[src/rtl/ula_seq_if.sv]
// Operand/result bundle between the register-file read ports, the sequential ULA and write-back.
// Handshake: start is sampled only while busy=0; busy stays high until the done cycle; done pulses for one cycle.
interface ula_seq_if #(
    parameter int WIDTH = 8
) ();
    logic             start;
    logic [WIDTH-1:0] a;
    logic [WIDTH-1:0] b;
    logic [3:0]       select;
    logic             busy;
    logic             done;
    logic [WIDTH-1:0] s;
    logic             zero;
    logic             carry;
    logic             neg;
    logic [1:0]       state_dbg;

    modport master (
        output start, a, b, select,
        input  busy, done, s, zero, carry, neg, state_dbg
    );

    modport slave (
        input  start, a, b, select,
        output busy, done, s, zero, carry, neg, state_dbg
    );
endinterface

[src/rtl/ula_seq.sv]
// Registered Redux-V ULA: single-cycle logic/arith/shift ops plus an iterative shift-add multiplier.
// s and flags are written only on the edge that enters DONE; state_dbg mirrors the FSM state.
module ula_seq #(
    parameter int WIDTH = 8,
    parameter int SHW   = $clog2(WIDTH)
) (
    input logic     clk,
    input logic     rst,
    ula_seq_if.slave bus
);
    typedef enum logic [1:0] {
        IDLE = 2'd0,
        MUL  = 2'd1,
        DONE = 2'd2
    } state_t;

    localparam logic [3:0]       OP_MUL   = 4'd8;
    localparam logic [WIDTH-1:0] W_B      = WIDTH[WIDTH-1:0];
    localparam logic [SHW-1:0]   CNT_LAST = SHW'(WIDTH - 1);

    state_t               state_q, state_d;
    logic [2*WIDTH-1:0]   acc, mcand, acc_next;
    logic [WIDTH-1:0]     mplier;
    logic [SHW-1:0]       cnt;
    logic [WIDTH-1:0]     alu_s, res_d, rot_amt;
    logic [WIDTH:0]       wide;
    logic                 alu_c, carry_d, load, write_res;
    logic [WIDTH-1:0]     s_q;
    logic                 zero_q, carry_q, neg_q;

    // Single-cycle ops work straight off the bus: they are latched and written on the same edge.
    always_comb begin
        alu_s   = '0;
        alu_c   = 1'b0;
        wide    = '0;
        rot_amt = '0;
        case (bus.select)
            4'd0: alu_s = ~bus.a;
            4'd1: alu_s = bus.a & bus.b;
            4'd2: alu_s = bus.a | bus.b;
            4'd3: alu_s = bus.a ^ bus.b;
            4'd4: begin
                wide  = {1'b0, bus.a} + {1'b0, bus.b};
                alu_s = wide[WIDTH-1:0];
                alu_c = wide[WIDTH];
            end
            4'd5: begin
                wide  = {1'b0, bus.a} - {1'b0, bus.b};
                alu_s = wide[WIDTH-1:0];
                alu_c = wide[WIDTH];
            end
            4'd6: alu_s = (bus.b >= W_B) ? '0 : (bus.a << bus.b);
            4'd7: alu_s = (bus.b >= W_B) ? '0 : (bus.a >> bus.b);
            4'd9: begin
                rot_amt = bus.b % W_B;
                alu_s   = (bus.a << rot_amt) | (bus.a >> (W_B - rot_amt));
            end
            default: alu_s = '0;
        endcase
    end

    assign acc_next = acc + (mplier[0] ? mcand : '0);

    always_comb begin
        state_d   = state_q;
        load      = 1'b0;
        write_res = 1'b0;
        res_d     = alu_s;
        carry_d   = alu_c;
        case (state_q)
            IDLE: begin
                if (bus.start) begin
                    load = 1'b1;
                    if (bus.select == OP_MUL) begin
                        state_d = MUL;
                    end else begin
                        state_d   = DONE;
                        write_res = 1'b1;
                    end
                end
            end
            MUL: begin
                if (cnt == CNT_LAST) begin
                    state_d   = DONE;
                    write_res = 1'b1;
                    res_d     = acc_next[WIDTH-1:0];
                    carry_d   = |acc_next[2*WIDTH-1:WIDTH];
                end
            end
            DONE:    state_d = IDLE;
            default: state_d = IDLE;
        endcase
    end

    always_ff @(posedge clk or posedge rst) begin
        if (rst) begin
            state_q <= IDLE;
        end else begin
            state_q <= state_d;
        end
    end

    always_ff @(posedge clk or posedge rst) begin
        if (rst) begin
            acc     <= '0;
            mcand   <= '0;
            mplier  <= '0;
            cnt     <= '0;
            s_q     <= '0;
            zero_q  <= 1'b0;
            carry_q <= 1'b0;
            neg_q   <= 1'b0;
        end else begin
            if (load) begin
                acc    <= '0;
                mcand  <= {{WIDTH{1'b0}}, bus.a};
                mplier <= bus.b;
                cnt    <= '0;
            end else if (state_q == MUL) begin
                acc    <= acc_next;
                mcand  <= mcand << 1;
                mplier <= mplier >> 1;
                cnt    <= cnt + 1'b1;
            end
            if (write_res) begin
                s_q     <= res_d;
                zero_q  <= (res_d == '0);
                carry_q <= carry_d;
                neg_q   <= res_d[WIDTH-1];
            end
        end
    end

    assign bus.busy      = (state_q != IDLE);
    assign bus.done      = (state_q == DONE);
    assign bus.s         = s_q;
    assign bus.zero      = zero_q;
    assign bus.carry     = carry_q;
    assign bus.neg       = neg_q;
    assign bus.state_dbg = state_q;
endmodule

[src/flat_wrapper.sv]
// flat-port wrapper written by rule: the top's interface ports become plain ports
module ula_seq_flat 
#(
    parameter int WIDTH = 8,
    parameter int SHW   = $clog2(WIDTH)
)
  (clk, rst, bus_start, bus_a, bus_b, bus_select, bus_busy, bus_done, bus_s, bus_zero, bus_carry, bus_neg, bus_state_dbg);
  ula_seq_if #(.WIDTH(WIDTH)) bus_i ();
  input logic clk;
  input logic rst;
  input wire logic [$bits(bus_i.start)-1:0] bus_start;
  input wire logic [$bits(bus_i.a)-1:0] bus_a;
  input wire logic [$bits(bus_i.b)-1:0] bus_b;
  input wire logic [$bits(bus_i.select)-1:0] bus_select;
  output wire logic [$bits(bus_i.busy)-1:0] bus_busy;
  output wire logic [$bits(bus_i.done)-1:0] bus_done;
  output wire logic [$bits(bus_i.s)-1:0] bus_s;
  output wire logic [$bits(bus_i.zero)-1:0] bus_zero;
  output wire logic [$bits(bus_i.carry)-1:0] bus_carry;
  output wire logic [$bits(bus_i.neg)-1:0] bus_neg;
  output wire logic [$bits(bus_i.state_dbg)-1:0] bus_state_dbg;
  assign bus_i.start = bus_start;
  assign bus_i.a = bus_a;
  assign bus_i.b = bus_b;
  assign bus_i.select = bus_select;
  assign bus_busy = bus_i.busy;
  assign bus_done = bus_i.done;
  assign bus_s = bus_i.s;
  assign bus_zero = bus_i.zero;
  assign bus_carry = bus_i.carry;
  assign bus_neg = bus_i.neg;
  assign bus_state_dbg = bus_i.state_dbg;
  ula_seq #(.WIDTH(WIDTH), .SHW(SHW)) u_core (.clk(clk), .rst(rst), .bus(bus_i));
endmodule
[config.mk]
export PLATFORM = ihp-sg13g2
export DESIGN_NAME = ula_seq_flat
export DESIGN_NICKNAME = d
export VERILOG_FILES = /design/src/rtl/ula_seq_if.sv /design/src/rtl/ula_seq.sv /design/src/flat_wrapper.sv
export SDC_FILE = /design/constraint.sdc
export NUM_CORES = 1
export LEC_CHECK = 0
export ABC_AREA = 1
export BUFFER_PORTS_ARGS = -buffer_cell sg13g2_buf_2
export CAP_MARGIN = 20
export CELL_PAD_IN_SITES_DETAIL_PLACEMENT = 0
export CELL_PAD_IN_SITES_GLOBAL_PLACEMENT = 1
export CORE_ASPECT_RATIO = 0.7
export CORE_MARGIN = 30
export CORE_UTILIZATION = 30
export CTS_CLUSTER_DIAMETER = 120
export DETAILED_ROUTE_END_ITERATION = 10
export PLACE_DENSITY = 0.57
export SETUP_SLACK_MARGIN = 0.05
export SYNTH_ARGS = -nofsm -noshare
export SYNTH_HDL_FRONTEND = slang
export SYNTH_SLANG_ARGS = --single-unit
[constraint.sdc]
create_clock -name clk -period 2.9 [get_ports clk]
set_input_delay 0.58 -clock clk [delete_from_list [all_inputs] [get_ports clk]]
set_output_delay 0.58 -clock clk [all_outputs]
set_load 0.01 [all_outputs]
==> results.json, run 1 <==
{
  "multi_input_area_mm2": 0.004554,
  "busiest_layer": "Metal3",
  "maxCapViolCount": 0,
  "dieArea_mm2": 0.05058,
  "setup_violations": 0,
  "synth-main-ff-cell": "dfrbpq_1",
  "antenna-diode-count": 0,
  "end_kind": "flop",
  "yosysSeqAreaShare_pct": 33.31,
  "status": "complete, no violations",
  "num_io_pins": 38,
  "cts_buffers": 9,
  "n_tap_cell": 0,
  "seqCellArea_mm2": 0.002694,
  "layout_min_cycle_time_ps": 2527,
  "fin_crit_sh_pct": 87.14,
  "slowest_stage": "a21oi_1",
  "clkLatencyLatePin_ps": 180,
  "synth_fp_nets": 713,
  "cts_resized": 0,
  "syn_avg_cell_area_um2": 11.72,
  "die_h_um": 197.4,
  "place_hpwl_um": 19270,
  "nNetsFinal": 776,
  "routabilityCongestion": 0.5257,
  "cpPeakStageDelay_ps": 230,
  "routed_wl_um": 22840,
  "drcViolationCount": 0,
  "final_hold_viol_count": 0,
  "fill_cells": 1839,
  "syn-cell-area_mm2": 0.008089,
  "cts_setup_buffers": 0,
  "cts.reportedPaths.clkPinSlew_ps": 30,
  "drtIter0Drc": 292,
  "path_cells": "buf_2, buf_1, buf_1, nor2_1, a21oi_1, a21oi_1, nand2b_1, nand3_1, nand3_1, nor4_1, o21ai_1, nor2_1, nand4_1, nand3b_1, o21ai_1",
  "portBuffers": 37,
  "clock-sinks": 55,
  "cp_max_fo": 8,
  "use_metal3_pct": 12.79,
  "tritoncts": "done",
  "final_common_cell": "inv_1",
  "tns_ps": 0,
  "ctsHoldBuffers": 0,
  "slew_headroom_pct": 82.67,
  "grt_max_degree": 9,
  "dr.pass1.iters": 4,
  "skew_ps": 4.343,
  "pre_cts_ws_ps": 265.7,
  "initial_core_util_pct": 30.35,
  "wl_per_cell_um": 30.37,
  "track_usage_pct": 5.998,
  "cts_buffer_depth": 2,
  "synth_cells": 690,
  "grt_util_metal4_pct": 0,
  "yosys_warnings": 1,
  "drv_fanout": 0,
  "vias_per_cell": 6.352,
  "slew_viol_final": 0,
  "power_mw": 2.018,
  "cp.required_ps": 2950,
  "grt_pass1_wl_um": 34170,
  "setup.worst_path.start_class": "input pin",
  "core_area_mm2": 0.02665,
  "syn2layout_area_growth_pct": 7.806,
  "drive_gt1_share_pct": 10.51,
  "ys_types": 30,
  "fp-row-count": 36,
  "vdd_ir_drop_max_mv": 2.411,
  "hold_path_class": "reg2reg",
  "timing.fmax_mhz": 395.7,
  "postRouteAntennaNets": 0,
  "worstPathArrival_ps": 2580,
  "antenna_found_initial": 0,
  "final_cell_mix": "107 x inv_1, 105 x nand2_1, 84 x o21ai_1",
  "ys_ff_latch": 55,
  "htreeDepth": 3,
  "die_w_um": 256.3,
  "cts_root_buf": "buf_8",
  "overflow": 0,
  "leakagePower_nw": 1143,
  "rsz0062_at_grt": "no",
  "grtUsagemetal2_pct": 10.88,
  "vias": 4777,
  "power_density_mw_per_mm2": 231.4,
  "final.setup.worst_slack_ps": 373.1,
  "grt_pass1_vias": 4980,
  "worst_pin_slew_ps": 434.6,
  "criticalPathCategory": "in2reg"
}
[logic make-up (layout without fill, tap and decap cells)]
family,after synthesis,in the layout,share of synthesized area (%)
XOR/XNOR,17,17,3.051
multiplexers,3,3,0.6730
buffers and inverters,138,200,10.39
AO/OA/AOI/OAI,159,159,19.26
AND/OR/NAND/NOR,318,318,33.31
flip-flops,55,55,33.31
[critical path, delay by kind of cell]
family,cells,cell delay [ps]
AOI/OAI and AO/OA,4,620
buffers and inverters,3,420
and+or+nand+nor,8,950
[report_power, final]
part	internal, mW	switching, mW
logic	0.131	0.268
clock network	0.230	0.195
registers	1.15	0.0437
[flip-flops by register name (all words and copies together), names as in the netlist, 2 cells and up]
| register | cells |
|---|---|
| u_core.acc | 16 |
| u_core.bus.s | 7 |
| u_core.bus.state_dbg | 2 |
| u_core.cnt | 3 |
| u_core.mcand | 16 |
| u_core.mplier | 8 |
[per-stage QoR]
step / util [%] / instances / instance area, µm² / hold WS [ps]
after floorplan: - / 690 / 8089 / 267.6
after global placement: 31.90 / 742 / 8502 / 279.6
after detailed placement: 31.90 / 742 / 8502 / 281.0
after CTS: 32.72 / 752 / 8720 / 291.0
after global routing: 32.72 / 752 / 8720 / 312.2
final: 32.72 / 752 / 8720 / 289.3
[routing by layer]
layer | up-vias | wire, µm
Metal5 | - | 49
Metal2 | 2211 | 9042
Metal3 | 125 | 13260
Metal1 | 2437 | -
Metal4 | 4 | 490
[synthesized netlist by cell type (13+ instances only)]
library cell	count	area share [%]
nor4_1	14	1.9
nand2_2	24	3.2
nand2_1	105	9.4
dfrbpq_1	55	33
inv_1	106	7.1
a22oi_1	23	3.1
nor2_1	58	5.2
o21ai_1	84	9.4
nor3_1	18	2.0
a21oi_1	36	4.0
nand3_1	50	5.6
nand2b_1	19	2.1
nor2b_1	13	1.5
buf_1	25	2.2
[layout make-up]
class                      instances  share of cell area (%)
clock buffer                       9                   2.434
clock inverter                     1                 0.06242
inverter                         107                   6.700
multi-input combinational        497                   52.23
sequential                        55                   30.90
timing repair buffer              83                   7.678
[path summary, 6_finish.rpt]
path / from / end / slack (ps) / depth (start not counted)
min in group asynchronous: rst / u_core.acc[8] / 730 / 2
max reg2reg: u_core.mplier[0] / u_core.bus.carry / 570 / 21
max in group asynchronous: rst / u_core.acc[15] / 1550 / 4
min reg2reg: u_core.mcand[9] / u_core.mcand[9] / 290 / 2
min: u_core.mcand[9] / u_core.mcand[9] / 290 / 2
max: bus_b[0] / u_core.bus.zero / 370 / 15
(Power assumes the default switching activity.)
==> run 2, diff against run 1 <==
Settings changed: ABC_AREA 1 to not set, PLACE_DENSITY 0.57 to 0.55.
==> run 2 against run 1 <==
  * Synthesized cell count is 16% higher
  * Total power is 7.2% higher
  * Worst setup slack better by 140 ps
  * Fmax rose by 6.1%
  * Critical path depth decreased by 1
  * Non-clock buffer count increased by 32
  * Clock skew rose by 0.70 ps
==> results.json, run 2 <==
{
  "slew_headroom_pct": 81.81,
  "grt_pass1_wl_um": 40900,
  "skew_ps": 5.046,
  "n_tap_cell": 0,
  "layout_min_cycle_time_ps": 2382,
  "worstPathArrival_ps": 2430,
  "fill_cells": 2309,
  "placed_cells": 829,
  "power_density_mw_per_mm2": 209.1,
  "vias_per_cell": 6.723,
  "drv_fanout": 0,
  "vdd_ir_drop_max_mv": 9.458,
  "cp_max_fo": 8,
  "stdcell_area_mm2": 0.01035,
  "core_area_mm2": 0.03280,
  "num_io_pins": 38,
  "yosysTopAreaCellShare_pct": 27.12,
  "path_cells": "buf_2, buf_1, buf_1, mux2_1, nand2_1, a21oi_1, a21oi_1, o21ai_1, nor4_1, a21o_1, nand3_1, nor4_1, nand2b_1, o21ai_1",
  "syn2layout_area_growth_pct": 4.108,
  "cts.reportedPaths.clkPinSlew_ps": 30,
  "antenna-diode-count": 0,
  "setup_violations": 0,
  "overflow": 0,
  "final_hold_viol_count": 0,
  "drtIter0Drc": 248,
  "cp.required_ps": 2950,
  "reg_top3": "u_core.acc x16, u_core.mcand x16, u_core.mplier x8",
  "yosys_warnings": 1,
  "leakagePower_nw": 1423,
  "fin_crit_sh_pct": 82.15,
  "place_hpwl_um": 21850,
  "synth_cells": 803,
  "routed_wl_um": 26950,
  "clock-sinks": 55,
  "yosysMostFrequentCell": "o21ai_1",
  "grt_max_degree": 9,
  "clkLatencyLatePin_ps": 180,
  "routabilityCongestion": 0.5345,
  "synth_area_leader_cell": "dfrbpq_1",
  "wl_per_cell_um": 32.12,
  "dr.pass1.iters": 4,
  "timing.critical_path.from": "bus_b[0]",
  "slew_viol_final": 0,
  "vias": 5641,
  "nNetsFinal": 863,
  "yosys-top-cells-count": "101 x o21ai_1, 99 x nand2_1, 76 x buf_1, 55 x dfrbpq_1",
  "synth_fp_nets": 826,
  "maxCapViolCount": 0,
  "cts_setup_buffers": 0,
  "syn_avg_cell_area_um2": 12.38,
  "ys_types": 33,
  "syn-cell-area_mm2": 0.009937,
  "setup.worst_path.start_class": "input pin",
  "status": "complete, no violations",
  "tns_ps": 0,
  "multi_input_area_mm2": 0.006305,
  "cts_root_buf": "buf_8",
  "end_kind": "flop",
  "track_usage_pct": 5.984,
  "cts_buffer_depth": 2,
  "drive_gt1_share_pct": 6.079,
  "worst_pin_slew_ps": 456.0,
  "grt_pass1_vias": 5923,
  "critPathTopFamily": "simple AND/OR/NAND/NOR gates",
  "rsz0062_at_grt": "no",
  "antenna_found_initial": 0,
  "post_dp_cell_area_mm2": 0.01013,
  "initial_core_util_pct": 30.29,
  "die_w_um": 277.5,
  "die_h_um": 212.3,
  "cts_resized": 0,
  "yosys-top-cells-area": "dfrbpq_1 27%, o21ai_1 9.2%, nand2_1 7.2%, buf_1 5.6%, a21oi_1 4.7%",
  "hold_path_class": "reg2reg",
  "postRouteAntennaNets": 0,
  "path_buf_inv": 3,
  "final_cell_mix": "101 x o21ai_1, 99 x nand2_1, 76 x buf_1",
  "cpPeakStageDelay_ps": 240,
  "dieArea_mm2": 0.05891,
  "seqCellArea_mm2": 0.002694,
  "drcViolationCount": 0,
  "criticalPathCategory": "in2reg",
  "ctsHoldBuffers": 0,
  "synth-main-ff-cell": "dfrbpq_1",
  "hp-start": "u_core.bus.zero",
  "tritoncts": "done",
  "final_common_cell": "o21ai_1",
  "cts_buffers": 9,
  "slowest_stage": "buf_1",
  "yosysSeqAreaShare_pct": 27.12,
  "htreeDepth": 3,
  "portBuffers": 37,
  "r2r-start": "u_core.mplier[0]",
  "fin_util_pct": 31.54,
  "fp-row-count": 40,
  "timing.fmax_mhz": 419.7,
  "ys_ff_latch": 55,
  "layout.cells.non_filler": 839
}
run 2: changes by cell type in the layout (fill, tap and decap cells not counted), sizes merged, moves of 10 or more:
cell / previous run / this run
inv: 108 / 42
xnor2: 12 / 28
nand3: 50 / 37
o21ai: 84 / 101
mux2: 3 / 24
buf: 92 / 124
a21o: 7 / 25
nor2: 62 / 52
a21oi: 39 / 52
and2: 2 / 27
a221oi: 6 / 19
nand2: 129 / 100
run 2: final timing paths:
check	end	slack, ps	cells past startpoint
min in group asynchronous	u_core.mcand[14]	740	2
max reg2reg	u_core.bus.carry	550	12
min	u_core.bus.zero	300	2
min reg2reg	u_core.bus.zero	300	2
max in group asynchronous	u_core.mcand[1]	1580	4
max	u_core.bus.zero	520	14
run 2: worst reg2reg max path, stage by stage (launching register included):
cell	delay (ps)
dfrbpq_1	280
buf_2	180
a21oi_1	80
nor4_1	370
nand3_1	160
a22oi_1	160
a21o_1	160
a21oi_1	130
o21ai_1	140
mux2_1	180
or4_1	170
nor4_2	120
a21oi_1	80
run 2: layer usage:
metal   wire length, µm  global-route usage [%]  vias to the layer above
Metal5               27                       0                        -
Metal4              469                       0                        2
Metal1                -                       -                     2890
Metal3            14600                   11.85                      105
Metal2            11850                   12.00                     2644
run 2: area by class of cell:
| type | count | area share, % |
|---|---|---|
| Clock buffer | 9 | 2.052 |
| Clock inverter | 1 | 0.05261 |
| Inverter | 41 | 2.157 |
| Multi-Input combinational cell | 618 | 60.94 |
| Sequential cell | 55 | 26.04 |
| Timing Repair Buffer | 115 | 8.751 |
run 2: power by group:
part / switching [mW] / internal [mW]
Combinational: 0.328 / 0.195
Clock: 0.204 / 0.230
Sequential: 0.0606 / 1.14
run 2: stage by stage:
step / hold slack, ps / setup slack, ps / power, mW
global placement: 284.4 / 457.5 / 1.734
detailed placement: 288.8 / 412.1 / 1.737
finish: 302.5 / 517.5 / 2.163
CTS: 304.0 / 570.4 / 2.175
global route: 322.5 / 323.0 / 2.269
floorplan: 267.8 / 881.2 / 1.570
run 2: cells by family after synthesis:
group / share of synthesized area (%)
buf+inv: 9.441
xor+xnor: 5.551
flops: 27.12
simple gates: 27.76
compound gates: 23.45
mux: 6.683
==> run 3, diff against run 2 <==
Clock period 2.9 ns to 2.4 ns, I/O delays scaled along.
==> run 3 against run 2 <==
  * Final cell count is 1.9% higher
  * Via count rose by 2.9%
  * Worst hold slack got worse by 14 ps
  * Worst setup slack worse by 300 ps
  * Design area rose by 1.2%
  * Clock-buffer cell count unchanged
  * Register-to-register slack worse by 270 ps
  * Combinational power up 23%
  * First-iteration DRC count grew 19%
==> results.json, run 3 (synthesis results as in run 2) <==
{
  "status": "complete, no violations",
  "ff2ff_setup_slack_ps": 280,
  "placed_cells": 844,
  "wl_per_cell_um": 31.37,
  "routed_wl_um": 26830,
  "p_clk_share_pct": 20.0,
  "layout_min_cycle_time_ps": 2181,
  "dr.pass1.iters": 4,
  "power_density_mw_per_mm2": 249.9,
  "cts_resized": 0,
  "maxCapViolCount": 0,
  "antenna_found_initial": 0,
  "worst_pin_slew_ps": 415.2,
  "tritoncts": "done",
  "vias_per_cell": 6.789,
  "grt_pass1_wl_um": 41460,
  "layout.cells.non_filler": 855,
  "overflow": 0,
  "antenna-diode-count": 0,
  "p_switching_uw": 712.0,
  "timing.fmax_mhz": 458.5,
  "slew_viol_final": 0,
  "n_tap_cell": 0,
  "p_comb_share_pct": 24.5,
  "fp-row-count": 40,
  "worstPathArrival_ps": 2230,
  "pre_cts_ws_ps": 51.95,
  "syn2layout_area_growth_pct": 5.332,
  "fin_crit_sh_pct": 90.87,
  "tns_ps": 0,
  "cp_max_fo": 8,
  "die_w_um": 277.5,
  "pwr-share-seq_pct": 55.5,
  "initial_core_util_pct": 30.29,
  "cts_root_buf": "buf_8",
  "dr_wl_metal3_um": 14870,
  "hold_path_class": "reg2reg",
  "final.setup.worst_slack_ps": 219.0,
  "final_hold_viol_count": 0,
  "nNetsFinal": 879,
  "fill_cells": 2281,
  "clkLatencyLatePin_ps": 180,
  "dieArea_mm2": 0.05891,
  "wl_metal2_um": 11380,
  "final_cell_mix": "101 x o21ai_1, 99 x nand2_1, 89 x buf_1",
  "drive_gt1_share_pct": 6.316,
  "place_hpwl_um": 21860,
  "metal4_length_um": 471,
  "rsz0062_at_grt": "no",
  "drv_fanout": 0,
  "p_sw_share_pct": 27.21,
  "grt_max_degree": 9,
  "holdWs_ps": 288.8,
  "drtIter0Drc": 294,
  "skew_ps": 3.534,
  "final_common_cell": "o21ai_1",
  "postRouteAntennaNets": 0,
  "cp.required_ps": 2450,
  "end_kind": "flop",
  "routabilityCongestion": 0.5201,
  "die_h_um": 212.3,
  "portBuffers": 37,
  "reg_top3": "u_core.acc x16, u_core.mcand x16, u_core.mplier x8",
  "criticalPathCategory": "in2reg",
  "track_usage_pct": 6.050,
  "cts_buffers": 9,
  "drcViolationCount": 0,
  "setup_violations": 0,
  "grt_pass1_vias": 6102,
  "vdd_ir_drop_max_mv": 3.436,
  "vias": 5805,
  "slew_headroom_pct": 83.44,
  "p_int_mw": 1.903,
  "core_area_mm2": 0.03280,
  "leakagePower_nw": 1417,
  "cts_buffer_depth": 2,
  "fin_util_pct": 31.91,
  "num_io_pins": 38,
  "setup.worst_path.start_class": "input pin",
  "cts.reportedPaths.clkPinSlew_ps": 30,
  "htreeDepth": 3,
  "clock-sinks": 55
}
-- run 3: cell types whose count changed in the layout (fill, tap and decap cells not counted) --
cell	before	now
buf_2	39	42
buf_1	76	89
-- run 3: power groups by stage --
stage                     Sequential, mW  Combinational [mW]  Clock [mW]
final                               1.45               0.642       0.522
after global routing                1.46               0.720       0.574
after CTS                           1.45               0.642       0.538
after detailed placement            1.46               0.640           0
after global placement              1.46               0.640           0
after floorplan                     1.44               0.462           0
-- run 3: final timing paths --
path	startpoint	to	cells past startpoint
worst max-delay path	bus_b[0]	u_core.bus.zero	13
worst min-delay path	u_core.bus.zero	u_core.bus.zero	2
worst max register to register	u_core.mplier[0]	u_core.bus.carry	12
worst min register to register	u_core.bus.zero	u_core.bus.zero	2
max in group asynchronous	rst	u_core.acc[6]	4
min in group asynchronous	rst	u_core.acc[14]	2
-- run 3: what timing repair did --
| item | CTS | global route |
|---|---|---|
| setup buffers | 0 | 1 |
| setup endpoints to repair | 0 | 1 |
| hold buffers | 0 | 0 |
-- run 3: metrics by stage --
step / power [mW] / cell area [µm²]
6_report: 2.616 / 10470
3_3_place_gp: 2.102 / 10240
3_5_place_dp: 2.104 / 10240
4_1_cts: 2.632 / 10460
2_1_floorplan: 1.897 / 9937
5_1_grt: 2.755 / 10470
-- run 3: worst max-delay path, stage by stage --
cell,delay [ps]
buf_2,110
buf_1,120
buf_1,190
mux4_1,270
nand2_1,50
o21ai_1,100
nand2_1,60
nand4_1,210
o21ai_1,130
nand3_1,180
nor4_1,160
nand2b_1,90
o21ai_1,80
-- run 3: area by class of cell --
type                            count  area, µm²  share of cell area [%]
Inverter                           41      223.2                   2.132
Sequential cell                    55       2694                   25.74
Clock buffer                        9      212.3                   2.028
Timing Repair Buffer              131       1027                   9.811
Multi-Input combinational cell    618       6305                   60.24
Clock inverter                      1      5.443                 0.05200
-- run 3: routing by layer --
| metal | global-route usage (%) | share of wire, % | up-vias |
|---|---|---|---|
| Metal5 | 0.07020 | 0.38 | - |
| Metal1 | - | - | 2925 |
| Metal3 | 12.12 | 55 | 118 |
| Metal4 | 0.02935 | 1.8 | 5 |
| Metal2 | 11.84 | 42 | 2757 |
